<file path="src/rtl/kv_pkg.sv">
// Shared constants for the key-value store Wishbone initiator: register map,
// opcodes, STATUS bit positions and the sequencer state encoding.
package kv_pkg;

    localparam logic [31:0] KV_KEY_OFS  = 32'h0;
    localparam logic [31:0] KV_VAL_OFS  = 32'h4;
    localparam logic [31:0] KV_CMD_OFS  = 32'h8;
    localparam logic [31:0] KV_STAT_OFS = 32'hC;

    localparam logic [1:0] KV_OP_PUT = 2'd1;
    localparam logic [1:0] KV_OP_GET = 2'd2;

    localparam int KV_STAT_BUSY_BIT  = 0;
    localparam int KV_STAT_FOUND_BIT = 1;

    typedef enum logic [2:0] {
        ST_IDLE,
        ST_WR_KEY,
        ST_WR_VAL,
        ST_WR_CMD,
        ST_RD_STAT,
        ST_RD_VAL,
        ST_RESP
    } kv_state_e;

    function automatic logic kv_op_legal(input logic [1:0] op);
        return (op == KV_OP_PUT) || (op == KV_OP_GET);
    endfunction

endpackage

</file>
<file path="src/rtl/kv_wb_initiator_if.sv">
// Wishbone classic bus between the initiator and the store's responder port.
interface kv_wb_initiator_if;
    logic        wbm_cyc_o;
    logic        wbm_stb_o;
    logic        wbm_we_o;
    logic [3:0]  wbm_sel_o;
    logic [31:0] wbm_adr_o;
    logic [31:0] wbm_dat_o;
    logic [31:0] wbm_dat_i;
    logic        wbm_ack_i;

    modport master (
        output wbm_cyc_o, wbm_stb_o, wbm_we_o, wbm_sel_o, wbm_adr_o, wbm_dat_o,
        input  wbm_dat_i, wbm_ack_i
    );

    modport slave (
        input  wbm_cyc_o, wbm_stb_o, wbm_we_o, wbm_sel_o, wbm_adr_o, wbm_dat_o,
        output wbm_dat_i, wbm_ack_i
    );
endinterface

</file>
<file path="src/rtl/kv_wb_cycle.sv">
// Single Wishbone classic cycle engine: starts on req_i, holds the bus until ack
// or timeout, then pulses done_o for one cycle with err_o/rdata_o valid.
module kv_wb_cycle #(
    parameter int ACK_TIMEOUT = 15
) (
    input  logic        wb_clk_i,
    input  logic        wb_rst_i,
    input  logic        req_i,
    input  logic        we_i,
    input  logic [31:0] adr_i,
    input  logic [31:0] dat_i,
    output logic        done_o,
    output logic        err_o,
    output logic [31:0] rdata_o,
    kv_wb_initiator_if.master wbm
);
    localparam logic [3:0] WAIT_LAST = 4'(ACK_TIMEOUT - 1);

    logic        cyc_q, cyc_d;
    logic        we_q, we_d;
    logic [3:0]  sel_q, sel_d;
    logic [31:0] adr_q, adr_d;
    logic [31:0] dat_q, dat_d;
    logic [3:0]  wait_q, wait_d;
    logic        done_q, done_d;
    logic        err_q, err_d;
    logic [31:0] rdata_q, rdata_d;

    always_comb begin
        cyc_d   = cyc_q;
        we_d    = we_q;
        sel_d   = sel_q;
        adr_d   = adr_q;
        dat_d   = dat_q;
        wait_d  = wait_q;
        done_d  = 1'b0;
        err_d   = err_q;
        rdata_d = rdata_q;
        if (cyc_q) begin
            // Ack wins over a timeout landing in the same cycle
            if (wbm.wbm_ack_i) begin
                cyc_d   = 1'b0;
                sel_d   = 4'h0;
                done_d  = 1'b1;
                err_d   = 1'b0;
                rdata_d = wbm.wbm_dat_i;
            end else if (wait_q >= WAIT_LAST) begin
                cyc_d  = 1'b0;
                sel_d  = 4'h0;
                done_d = 1'b1;
                err_d  = 1'b1;
            end else begin
                wait_d = wait_q + 4'd1;
            end
        end else if (req_i) begin
            cyc_d  = 1'b1;
            sel_d  = 4'hF;
            we_d   = we_i;
            adr_d  = adr_i;
            dat_d  = dat_i;
            wait_d = 4'd0;
            err_d  = 1'b0;
        end
    end

    always_ff @(posedge wb_clk_i) begin
        if (wb_rst_i) begin
            cyc_q   <= 1'b0;
            we_q    <= 1'b0;
            sel_q   <= 4'h0;
            adr_q   <= 32'h0;
            dat_q   <= 32'h0;
            wait_q  <= 4'd0;
            done_q  <= 1'b0;
            err_q   <= 1'b0;
            rdata_q <= 32'h0;
        end else begin
            cyc_q   <= cyc_d;
            we_q    <= we_d;
            sel_q   <= sel_d;
            adr_q   <= adr_d;
            dat_q   <= dat_d;
            wait_q  <= wait_d;
            done_q  <= done_d;
            err_q   <= err_d;
            rdata_q <= rdata_d;
        end
    end

    assign wbm.wbm_cyc_o = cyc_q;
    assign wbm.wbm_stb_o = cyc_q;
    assign wbm.wbm_we_o  = we_q;
    assign wbm.wbm_sel_o = sel_q;
    assign wbm.wbm_adr_o = adr_q;
    assign wbm.wbm_dat_o = dat_q;
    assign done_o        = done_q;
    assign err_o         = err_q;
    assign rdata_o       = rdata_q;
endmodule

</file>
<file path="src/rtl/kv_wb_initiator.sv">
// Turns one PUT/GET command into the store's KEY/VALUE/CMD/STATUS register
// sequence over Wishbone, polls STATUS, and returns a single response.
module kv_wb_initiator
    import kv_pkg::*;
#(
    parameter logic [31:0] BASE_ADR    = 32'h3000_0000,
    parameter int          KEY_W       = 8,
    parameter int          POLL_MAX    = 255,
    parameter int          ACK_TIMEOUT = 15
) (
    input  logic             wb_clk_i,
    input  logic             wb_rst_i,
    input  logic             cmd_valid_i,
    output logic             cmd_ready_o,
    input  logic [1:0]       cmd_op_i,
    input  logic [KEY_W-1:0] cmd_key_i,
    input  logic [31:0]      cmd_val_i,
    output logic             rsp_valid_o,
    input  logic             rsp_ready_i,
    output logic             rsp_found_o,
    output logic             rsp_err_o,
    output logic [31:0]      rsp_val_o,
    kv_wb_initiator_if.master wbm
);
    localparam int              POLL_W    = $clog2(POLL_MAX + 1);
    localparam logic [POLL_W-1:0] POLL_LAST = POLL_W'(POLL_MAX - 1);

    kv_state_e         state_q, state_d;
    logic [1:0]        op_q, op_d;
    logic [KEY_W-1:0]  key_q, key_d;
    logic [31:0]       val_q, val_d;
    logic [POLL_W-1:0] poll_q, poll_d;
    logic              ready_q, ready_d;
    logic              rsp_valid_q, rsp_valid_d;
    logic              rsp_found_q, rsp_found_d;
    logic              rsp_err_q, rsp_err_d;
    logic [31:0]       rsp_val_q, rsp_val_d;

    logic              start;
    logic              bus_req, bus_we;
    logic [31:0]       bus_adr, bus_dat;
    logic              cyc_done, cyc_err;
    logic [31:0]       cyc_rdata;

    always_comb begin
        state_d     = state_q;
        op_d        = op_q;
        key_d       = key_q;
        val_d       = val_q;
        poll_d      = poll_q;
        ready_d     = ready_q;
        rsp_valid_d = rsp_valid_q;
        rsp_found_d = rsp_found_q;
        rsp_err_d   = rsp_err_q;
        rsp_val_d   = rsp_val_q;
        start       = 1'b0;

        unique case (state_q)
            ST_IDLE: begin
                if (cmd_valid_i && ready_q) begin
                    op_d        = cmd_op_i;
                    key_d       = cmd_key_i;
                    val_d       = cmd_val_i;
                    poll_d      = '0;
                    ready_d     = 1'b0;
                    rsp_found_d = 1'b0;
                    rsp_err_d   = 1'b0;
                    rsp_val_d   = 32'h0;
                    if (kv_op_legal(cmd_op_i)) begin
                        state_d = ST_WR_KEY;
                        start   = 1'b1;
                    end else begin
                        state_d     = ST_RESP;
                        rsp_valid_d = 1'b1;
                        rsp_err_d   = 1'b1;
                    end
                end
            end
            ST_WR_KEY, ST_WR_VAL, ST_WR_CMD, ST_RD_STAT, ST_RD_VAL: begin
                if (cyc_done) begin
                    start = 1'b1;
                    if (cyc_err) begin
                        state_d     = ST_RESP;
                        rsp_err_d   = 1'b1;
                        rsp_found_d = 1'b0;
                        rsp_val_d   = 32'h0;
                    end else begin
                        unique case (state_q)
                            ST_WR_KEY:  state_d = (op_q == KV_OP_PUT) ? ST_WR_VAL : ST_WR_CMD;
                            ST_WR_VAL:  state_d = ST_WR_CMD;
                            ST_WR_CMD:  state_d = ST_RD_STAT;
                            ST_RD_STAT: begin
                                // Busy re-reads STATUS (start stays set); poll count bounds it
                                if (cyc_rdata[KV_STAT_BUSY_BIT]) begin
                                    if (poll_q == POLL_LAST) begin
                                        state_d   = ST_RESP;
                                        rsp_err_d = 1'b1;
                                    end else begin
                                        poll_d = poll_q + 1'b1;
                                    end
                                end else if (op_q == KV_OP_GET && cyc_rdata[KV_STAT_FOUND_BIT]) begin
                                    state_d     = ST_RD_VAL;
                                    rsp_found_d = 1'b1;
                                end else begin
                                    state_d = ST_RESP;
                                end
                            end
                            ST_RD_VAL: begin
                                rsp_val_d = cyc_rdata;
                                state_d   = ST_RESP;
                            end
                            default: ;
                        endcase
                    end
                    rsp_valid_d = (state_d == ST_RESP);
                end
            end
            ST_RESP: begin
                if (rsp_ready_i) begin
                    state_d     = ST_IDLE;
                    rsp_valid_d = 1'b0;
                    rsp_found_d = 1'b0;
                    rsp_err_d   = 1'b0;
                    rsp_val_d   = 32'h0;
                    ready_d     = 1'b1;
                end
            end
            default: state_d = ST_IDLE;
        endcase

        // Bus request is issued on the same edge that enters a bus state
        bus_req = 1'b0;
        bus_we  = 1'b0;
        bus_adr = BASE_ADR;
        bus_dat = 32'h0;
        if (start) begin
            unique case (state_d)
                ST_WR_KEY: begin
                    bus_req = 1'b1;
                    bus_we  = 1'b1;
                    bus_adr = BASE_ADR + KV_KEY_OFS;
                    bus_dat = 32'(key_d);
                end
                ST_WR_VAL: begin
                    bus_req = 1'b1;
                    bus_we  = 1'b1;
                    bus_adr = BASE_ADR + KV_VAL_OFS;
                    bus_dat = val_d;
                end
                ST_WR_CMD: begin
                    bus_req = 1'b1;
                    bus_we  = 1'b1;
                    bus_adr = BASE_ADR + KV_CMD_OFS;
                    bus_dat = {30'h0, op_d};
                end
                ST_RD_STAT: begin
                    bus_req = 1'b1;
                    bus_adr = BASE_ADR + KV_STAT_OFS;
                end
                ST_RD_VAL: begin
                    bus_req = 1'b1;
                    bus_adr = BASE_ADR + KV_VAL_OFS;
                end
                default: ;
            endcase
        end
    end

    always_ff @(posedge wb_clk_i) begin
        if (wb_rst_i) begin
            state_q     <= ST_IDLE;
            op_q        <= 2'd0;
            key_q       <= '0;
            val_q       <= 32'h0;
            poll_q      <= '0;
            ready_q     <= 1'b1;
            rsp_valid_q <= 1'b0;
            rsp_found_q <= 1'b0;
            rsp_err_q   <= 1'b0;
            rsp_val_q   <= 32'h0;
        end else begin
            state_q     <= state_d;
            op_q        <= op_d;
            key_q       <= key_d;
            val_q       <= val_d;
            poll_q      <= poll_d;
            ready_q     <= ready_d;
            rsp_valid_q <= rsp_valid_d;
            rsp_found_q <= rsp_found_d;
            rsp_err_q   <= rsp_err_d;
            rsp_val_q   <= rsp_val_d;
        end
    end

    kv_wb_cycle #(
        .ACK_TIMEOUT (ACK_TIMEOUT)
    ) u_cycle (
        .wb_clk_i (wb_clk_i),
        .wb_rst_i (wb_rst_i),
        .req_i    (bus_req),
        .we_i     (bus_we),
        .adr_i    (bus_adr),
        .dat_i    (bus_dat),
        .done_o   (cyc_done),
        .err_o    (cyc_err),
        .rdata_o  (cyc_rdata),
        .wbm      (wbm)
    );

    assign cmd_ready_o = ready_q;
    assign rsp_valid_o = rsp_valid_q;
    assign rsp_found_o = rsp_found_q;
    assign rsp_err_o   = rsp_err_q;
    assign rsp_val_o   = rsp_val_q;
endmodule

</file>
<file path="src/flat_wrapper.sv">
// flat-port wrapper written by rule: the top's interface ports become plain ports
module kv_wb_initiator_flat import kv_pkg::*;
#(
    parameter logic [31:0] BASE_ADR    = 32'h3000_0000,
    parameter int          KEY_W       = 8,
    parameter int          POLL_MAX    = 255,
    parameter int          ACK_TIMEOUT = 15
)
  (wb_clk_i, wb_rst_i, cmd_valid_i, cmd_ready_o, cmd_op_i, cmd_key_i, cmd_val_i, rsp_valid_o, rsp_ready_i, rsp_found_o, rsp_err_o, rsp_val_o, wbm_wbm_cyc_o, wbm_wbm_stb_o, wbm_wbm_we_o, wbm_wbm_sel_o, wbm_wbm_adr_o, wbm_wbm_dat_o, wbm_wbm_dat_i, wbm_wbm_ack_i);
  kv_wb_initiator_if wbm_i ();
  input  logic wb_clk_i;
  input  logic wb_rst_i;
  input  logic cmd_valid_i;
  output logic cmd_ready_o;
  input  logic [1:0] cmd_op_i;
  input  logic [KEY_W-1:0] cmd_key_i;
  input  logic [31:0] cmd_val_i;
  output logic rsp_valid_o;
  input  logic rsp_ready_i;
  output logic rsp_found_o;
  output logic rsp_err_o;
  output logic [31:0] rsp_val_o;
  output wire logic [$bits(wbm_i.wbm_cyc_o)-1:0] wbm_wbm_cyc_o;
  output wire logic [$bits(wbm_i.wbm_stb_o)-1:0] wbm_wbm_stb_o;
  output wire logic [$bits(wbm_i.wbm_we_o)-1:0] wbm_wbm_we_o;
  output wire logic [$bits(wbm_i.wbm_sel_o)-1:0] wbm_wbm_sel_o;
  output wire logic [$bits(wbm_i.wbm_adr_o)-1:0] wbm_wbm_adr_o;
  output wire logic [$bits(wbm_i.wbm_dat_o)-1:0] wbm_wbm_dat_o;
  input wire logic [$bits(wbm_i.wbm_dat_i)-1:0] wbm_wbm_dat_i;
  input wire logic [$bits(wbm_i.wbm_ack_i)-1:0] wbm_wbm_ack_i;
  assign wbm_wbm_cyc_o = wbm_i.wbm_cyc_o;
  assign wbm_wbm_stb_o = wbm_i.wbm_stb_o;
  assign wbm_wbm_we_o = wbm_i.wbm_we_o;
  assign wbm_wbm_sel_o = wbm_i.wbm_sel_o;
  assign wbm_wbm_adr_o = wbm_i.wbm_adr_o;
  assign wbm_wbm_dat_o = wbm_i.wbm_dat_o;
  assign wbm_i.wbm_dat_i = wbm_wbm_dat_i;
  assign wbm_i.wbm_ack_i = wbm_wbm_ack_i;
  kv_wb_initiator #(.BASE_ADR(BASE_ADR), .KEY_W(KEY_W), .POLL_MAX(POLL_MAX), .ACK_TIMEOUT(ACK_TIMEOUT)) u_core (.wb_clk_i(wb_clk_i), .wb_rst_i(wb_rst_i), .cmd_valid_i(cmd_valid_i), .cmd_ready_o(cmd_ready_o), .cmd_op_i(cmd_op_i), .cmd_key_i(cmd_key_i), .cmd_val_i(cmd_val_i), .rsp_valid_o(rsp_valid_o), .rsp_ready_i(rsp_ready_i), .rsp_found_o(rsp_found_o), .rsp_err_o(rsp_err_o), .rsp_val_o(rsp_val_o), .wbm(wbm_i));
endmodule
</file>
<file path="config.mk">
export PLATFORM = ihp-sg13g2
export DESIGN_NAME = kv_wb_initiator_flat
export DESIGN_NICKNAME = d
export VERILOG_FILES = /design/src/rtl/kv_pkg.sv /design/src/rtl/kv_wb_initiator_if.sv /design/src/rtl/kv_wb_cycle.sv /design/src/rtl/kv_wb_initiator.sv /design/src/flat_wrapper.sv
export SDC_FILE = /design/constraint.sdc
export NUM_CORES = 1
export LEC_CHECK = 0
export BUFFER_PORTS_ARGS = -buffer_cell sg13g2_buf_2
export CAP_MARGIN = 20
export CELL_PAD_IN_SITES_DETAIL_PLACEMENT = 0
export CELL_PAD_IN_SITES_GLOBAL_PLACEMENT = 1
export CORE_MARGIN = 17
export CORE_UTILIZATION = 41
export DETAILED_ROUTE_END_ITERATION = 8
export PLACE_DENSITY = 0.91
export SLEW_MARGIN = 30
export SYNTH_ARGS = -nofsm -noshare
export SYNTH_HDL_FRONTEND = slang
export SYNTH_HIERARCHICAL = 1
export SYNTH_SLANG_ARGS = --single-unit
</file>
<file path="constraint.sdc">
create_clock -name wb_clk_i -period 1.6 [get_ports wb_clk_i]
set_input_delay 0.4 -clock wb_clk_i [delete_from_list [all_inputs] [get_ports wb_clk_i]]
set_output_delay 0.4 -clock wb_clk_i [all_outputs]
set_load 0.02 [all_outputs]
</file>
# Word level (Yosys, flattened, before mapping)

Cells that the tools add are included.

Bits in registers: 197
Bits in latches: 0
Memory bits (writable): 0
ROM bits: 0
Bits of input ports: 79
Output and inout bits: 107
Logic and storage cells: 164
Memories: 0

Add/subtract/negate cells: 2
Multipliers: 0
Div/mod/pow operators: 0
Order comparisons: 1
Equal/unequal tests: 34
Shifts and indexed selects: 0
Mux-type cells: 84
Bitwise gates (word level): 1
Reductions and logical operators: 23

Operators with widths:

| kind                                           | count |
|---|---|
| 2-to-1 mux 32 bit                              | 9 |
| one-hot mux 32 bit (3 select lines)            | 2 |
| 2-to-1 mux 8 bit                               | 8 |
| 2-to-1 mux 1 bit                               | 36 |
| 2-to-1 mux 4 bit                               | 8 |
| 2-to-1 mux 3 bit                               | 9 |
| AND reduction 7 bit                            | 3 |
| == test 3 bit (second input constant)          | 6 |
| != test 2 bit (second input constant)          | 8 |
| one-hot mux 8 bit (2 select lines)             | 1 |
| != test 3 x 2 -> 1 bit (second input constant) | 5 |
| one-hot mux 3 bit (5 select lines)             | 1 |
| == test 3 x 2 -> 1 bit (second input constant) | 4 |
| one-hot mux 4 bit (3 select lines)             | 1 |
| AND reduction 5 bit                            | 2 |
| OR reduction 5 bit                             | 2 |
| one-hot mux 1 bit (3 select lines)             | 3 |
| one-hot mux 3 bit (3 select lines)             | 1 |
| adder 8 x 1 -> 8 bit (second input constant)   | 1 |
| == test 8 bit (second input constant)          | 1 |
| == test 3 x 1 -> 1 bit (second input constant) | 2 |
| 2-to-1 mux 2 bit                               | 3 |
| != test 3 bit (second input constant)          | 2 |
| AND reduction 2 bit                            | 3 |
| 15 further kinds                               | 24 |

# Logic depth before layout (Yosys ltp)

Depth in word-level cells: 16
Gate-level depth with buffers: 14
Gate-level depth less buffers: 9

# By module

Netlist, hierarchy kept.

Modules (own cells, without submodules):

| module          | times used | cells an instance | area each (µm²) | sequential area each (µm²) |
|---|---|---|---|---|
| kv_wb_cycle     | 1          | 471               | 8,275.4         | 5,143.8 |
| kv_wb_initiator | 1          | 462               | 7,849.7         | 4,066.1 |

# Least setup slack after synthesis

Ideal clock, no wire load.

Path kind: reg-to-reg
From: reg u_core.state_q[0]
To: reg u_core.u_cycle.dat_q[2], in the netlist u_core/u_cycle/wbm.wbm_dat_o[2]
Arrival time: 1.610 ns
Path slack: -0.136 ns
Cell stages (with the launch flop): 15
Path buffers: 5
Cells stage by stage: dfrbpq_1 buf_8 buf_1 nand3b_1 a22oi_1 nand3_1 a21oi_1 nand2_1 o21ai_1 nor2b_2 buf_8 buf_16 buf_8 nand2_1 a21oi_1

Cells in the longest elaborated chain, start to end: 13

RTL lines:

| item                                        | RTL line               | source |
|---|---|---|
| from (decl)                                 | kv_wb_initiator.sv:28  | `kv_state_e state_q, state_d;` |
| from (signal assigned)                      | kv_wb_initiator.sv:182 | `state_q <= state_d;` |
| 2-to-1 mux 3 bit                            | kv_wb_initiator.sv:95  | `if (poll_q == POLL_LAST) begin` |
| 2-to-1 mux 3 bit                            | kv_wb_initiator.sv:94  | `if (cyc_rdata[KV_STAT_BUSY_BIT]) begin` |
| one-hot mux 3 bit (5 select lines)          | kv_wb_initiator.sv:88  | `unique case (state_q)` |
| 2-to-1 mux 3 bit                            | kv_wb_initiator.sv:82  | `if (cyc_err) begin` |
| 2-to-1 mux 3 bit                            | kv_wb_initiator.sv:80  | `if (cyc_done) begin` |
| 2-to-1 mux 3 bit                            | kv_wb_initiator.sv:58  | `unique case (state_q)` |
| 2-to-1 mux 3 bit                            | kv_wb_initiator.sv:80  |  |
| one-hot mux 3 bit (3 select lines)          | kv_wb_initiator.sv:58  |  |
| == test 3 bit, or another cell as far along | kv_wb_initiator.sv:137 | `unique case (state_d)` |
| OR reduction 5 bit (no source line)         | --                     |  |
| 2-to-1 mux 1 bit                            | kv_wb_initiator.sv:137 |  |
| 2-to-1 mux 1 bit *                          | kv_wb_initiator.sv:136 | `if (start) begin` |
| via u_core.bus_req                          | kv_wb_initiator.sv:40  | `logic bus_req, bus_we;` |
| AND reduction 2 bit (no source line) *      | --                     |  |
| to (signal assigned)                        | kv_wb_cycle.sv:82      | `dat_q <= dat_d;` |
| to (decl)                                   | kv_wb_cycle.sv:23      | `logic [31:0] dat_q, dat_d;` |

The timed path passes the listed nets; every way through them passes the cells marked *. The select of a mux whose other input is x is not followed.
A chain may end at the register's enable or synchronous reset.

# Worst setup path after layout

From: reg u_core.poll_q[1]
To: reg u_core.u_cycle.dat_q[11], in the netlist u_core/u_cycle/wbm.wbm_dat_o[11]

Cells in the longest elaborated chain, start to end: 14

RTL lines:

| item                                        | RTL line               | source |
|---|---|---|
| from (decl)                                 | kv_wb_initiator.sv:32  | `logic [POLL_W-1:0] poll_q, poll_d;` |
| from (signal assigned)                      | kv_wb_initiator.sv:186 | `poll_q <= poll_d;` |
| == test 8 bit *                             | kv_wb_initiator.sv:95  |  |
| 2-to-1 mux 3 bit *                          | kv_wb_initiator.sv:95  |  |
| 2-to-1 mux 3 bit *                          | kv_wb_initiator.sv:94  |  |
| one-hot mux 3 bit (5 select lines) *        | kv_wb_initiator.sv:88  |  |
| 2-to-1 mux 3 bit *                          | kv_wb_initiator.sv:82  |  |
| 2-to-1 mux 3 bit *                          | kv_wb_initiator.sv:80  |  |
| 2-to-1 mux 3 bit *                          | kv_wb_initiator.sv:58  |  |
| 2-to-1 mux 3 bit *                          | kv_wb_initiator.sv:80  |  |
| one-hot mux 3 bit (3 select lines) *        | kv_wb_initiator.sv:58  |  |
| == test 3 bit, or another cell as far along | kv_wb_initiator.sv:137 |  |
| OR reduction 5 bit (no source line) *       | --                     |  |
| 2-to-1 mux 1 bit *                          | kv_wb_initiator.sv:137 |  |
| 2-to-1 mux 1 bit *                          | kv_wb_initiator.sv:136 |  |
| via u_core.bus_req                          | kv_wb_initiator.sv:40  |  |
| AND reduction 2 bit (no source line) *      | --                     |  |

Marks and branches as above.

==> results_dict.tcl <==
set metrics [dict create \
    grt_max_degree 17 \
    top_layer "Metal5" \
    drc_errors 0 \
    tightest_slew_ns 0.252 \
    hp-class "input port to flip-flop" \
    cts_made_buffers 49 \
    wl_metal4_um 531 \
    wl_metal2_um 20100 \
    synthDistinctLibCells 36 \
    regToRegStartpoint "u_core/poll_q[1]" \
    slew_viol_final 0 \
    htreeDepth 5 \
    tap_cells 0 \
    io_pins 186 \
    drt_wl_total_um 35300 \
    power_frac_seq 0.507 \
    peakVddDrop_mv 31.1 \
    wire_per_inst_um 23.8 \
    worstRegToRegCells 11 \
    fp-row-count 51 \
    p_sw_w 0.00268 \
    fp.dieW_um 232 \
    startpoint "u_core/poll_q[1]" \
    p_clk_frac 0.328 \
    start_util 0.423 \
    pwr-share-comb 0.166 \
    clock-sinks 188 \
    grt_pass1_vias 8033 \
    slew-limit-headroom 0.899 \
    cts.path.max_buffers 3 \
    finalHoldViolCount 0 \
    synth_seq_cells 188 \
    nets 1561 \
    antenna_found_initial 0 \
    clock.fmax_mhz 553 \
    p_sw_frac 0.198 \
    gp_congestion 0.525 \
    rsz0062_at_grt "yes" \
    wl_metal3_um 14700 \
    p_int_w 0.0109 \
    grt_pass1_wl_um 54100 \
    post-route-util 0.597 \
    die_y_um 232 \
    cp_max_fo 7 \
    power.total_w 0.0136 \
    drive_above_1_share 0.282 \
    core-area_um2 38100 \
    cts_tree "built" \
    min_period_over_period 1.13 \
    ys.flop_type "dfrbpq_1" \
    viasPerCell 5.19 \
    finalSetupViolCount 71 \
    status "finished with violations" \
    syn_inst 933 \
    violations "max-fanout violations, negative setup slack" \
    critical_path.endpoint "u_core/u_cycle/wbm.wbm_dat_o[11]" \
    cp-start-kind "flip-flop" \
    seq_area_frac_synth 0.571 \
    netlist_area_um2 16100 \
    grt_overflow_total 0 \
    place_worst_setup_slack_ns -0.321 \
    pwr_density_cell_nw_per_um2 596 \
    end_kind "flip-flop" \
    vias 7703 \
    drv_fanout 1 \
    worstReg2RegEnd "u_core/u_cycle/wbm.wbm_dat_o[11]" \
    insertion_delay_ns 0.37 \
    n_antenna_cell 0 \
    dr.pass1.iters 4 \
    cp_data_arrival_time_ns 2.05 \
    drv_cap 0 \
    synthTopCellsByArea "dfrbpq_1 57%, nand2_1 9.8%, a21oi_1 6.6%" \
    critical_path_class "flip-flop to flip-flop" \
    fin_crit_ns 1.81 \
    root_buffer "buf_8" \
    synthToLayoutAreaGrowth_pct 41.0 \
    worst_slack_ns -0.209 \
    die_area_um2 54000 \
    synth.avg_cell_area_um2 17.3 \
    p_leak_nw 1110 \
    dp_hpwl_um 27300 \
    drt.antenna.violating_nets 0 \
    r2r_setup_slack_ns -0.21 \
    port_buffers 185 \
    drt-initial-drc-count 400 \
    cp.required_ns 1.84 \
    synth_top_cell_by_area "dfrbpq_1" \
    finClkSkew_ns 0.00718 \
    synth_top_cell_area_share 0.571 \
    yosysWarningCount 5 \
    grt_usage 0.0852 \
    path_clk_slew_ns 0.03 \
]
==> kinds of logic after synthesis <==
logic type	count (synthesis)	synth area share
AND/OR/NAND/NOR	428	0.216
flip-flops	188	0.571
AO/OA/AOI/OAI	183	0.109
buffers and inverters	91	0.0585
multiplexers	33	0.0371
XOR/XNOR	7	0.00630
other	3	0.00135
==> cell type report <==
type                    instances  area (µm²)
tie cells                     218        1580
repair buffers                364        3880
clock inverters                 4        21.8
fillers                      2021       15400
clock buffers                  49        1500
inverters                      10        54.4
flip-flops and latches        188        9210
multi-input cells             651        6480
==> power by group through the flow <==
stage	sequential [W]	combinational (W)	clock [W]
floorplan	0.00695	0.00120	0
global placement	0.00691	0.00184	0
detailed placement	0.00692	0.00186	0
CTS	0.00686	0.00204	0.00452
global route	0.00688	0.00243	0.00472
finish	0.00687	0.00225	0.00444
==> layer usage <==
layer | track usage | vias to the layer above
Metal5 | 0 | -
Metal1 | - | 4145
Metal4 | 0 | 2
Metal3 | 0.130 | 98
Metal2 | 0.221 | 3458
==> cells in the mapped netlist, types with 10 or more instances <==
cell and instances:
a22oi_1 33, nand4_1 12, o21ai_1 24, buf_2 21, nand2_1 218, nor2b_1 66
dfrbpq_1 188, inv_1 10, a21oi_1 117, buf_8 12, nor2_1 64, buf_1 43
mux2_1 33, and2_1 16, nand3_1 13
==> placed cells by master, fill, tap and decap left out, drive strengths merged, types with 2 or more instances in the layout <==
cell type  count
a22oi         33
inv           14
buf          413
nand3         13
nand4         12
nor2          64
a21o           5
o21ai         24
xor2           5
a221oi         4
or3            3
nand2b         8
nor4           4
nor3           8
nand3b         4
and4           4
and3           3
tielo         28
xnor2          2
and2          16
a21oi        117
nor2b         68
dfrbpq       188
nand2        219
tiehi        190
mux2          33
==> flip-flops by register name (all words and copies together), names as in the netlist <==
register	flops
u_core/u_cycle/done_o	1
u_core/poll_q	8
u_core/u_cycle/wbm.wbm_adr_o	32
u_core/state_q	3
u_core/key_q	2
u_core/rsp_found_o	1
u_core/val_q	32
u_core/rsp_valid_o	1
u_core/u_cycle/wait_q	4
u_core/u_cycle/wbm.wbm_sel_o	1
u_core/rsp_val_o	32
u_core/u_cycle/rdata_o	32
u_core/op_q	2
u_core/u_cycle/wbm.wbm_we_o	1
u_core/u_cycle/err_o	1
u_core/u_cycle/wbm.wbm_cyc_o	1
u_core/rsp_err_o	1
u_core/cmd_ready_o	1
u_core/u_cycle/wbm.wbm_dat_o	32
==> through the flow <==
| stage | hold WS [ns] | TNS [ns] | cells | area [µm²] |
|---|---|---|---|---|
| CTS | 0.179 | -4.97 | 1480 | 22200 |
| floorplan | 0.277 | -3.79 | 1148 | 17800 |
| finish | 0.202 | -9.85 | 1484 | 22700 |
| detailed placement | 0.285 | -19.10 | 1415 | 20200 |
| global placement | 0.281 | -14.28 | 1415 | 20200 |
| global route | 0.177 | -16.82 | 1484 | 22700 |
==> worst min path at each step <==
stage,from,endpoint,cells after the start
2_1_floorplan,u_core/u_cycle/rdata_o[10],u_core/u_cycle/rdata_o[10],2
3_3_place_gp,u_core/u_cycle/wbm.wbm_adr_o[21],u_core/u_cycle/wbm.wbm_adr_o[21],2
3_5_place_dp,u_core/u_cycle/wbm.wbm_adr_o[19],u_core/u_cycle/wbm.wbm_adr_o[19],2
4_1_cts,wbm_wbm_dat_i[7],u_core/u_cycle/rdata_o[7],3
5_1_grt,wbm_wbm_dat_i[6],u_core/u_cycle/rdata_o[6],3
6_report,wbm_wbm_dat_i[7],u_core/u_cycle/rdata_o[7],3
==> worst max-delay path, stage by stage, from the launching register on <==
cell      delay, ns
dfrbpq_1       0.18
and4_1         0.17
nand4_1        0.18
a221oi_1       0.22
a21o_1         0.20
a21oi_2        0.08
o21ai_1        0.09
nor2b_2        0.20
buf_8          0.13
buf_2          0.09
nand2_1        0.07
a21oi_2        0.07
==> timing repair <==
action	CTS	global route
hold endpoints to repair	0	0
setup buffers	13	8
gates resized for setup	65	82
pin swaps	27	34
hold buffers	0	0
endpoints found under the setup margin	71	89
Note: power is estimated with default switching activity, not from simulation.
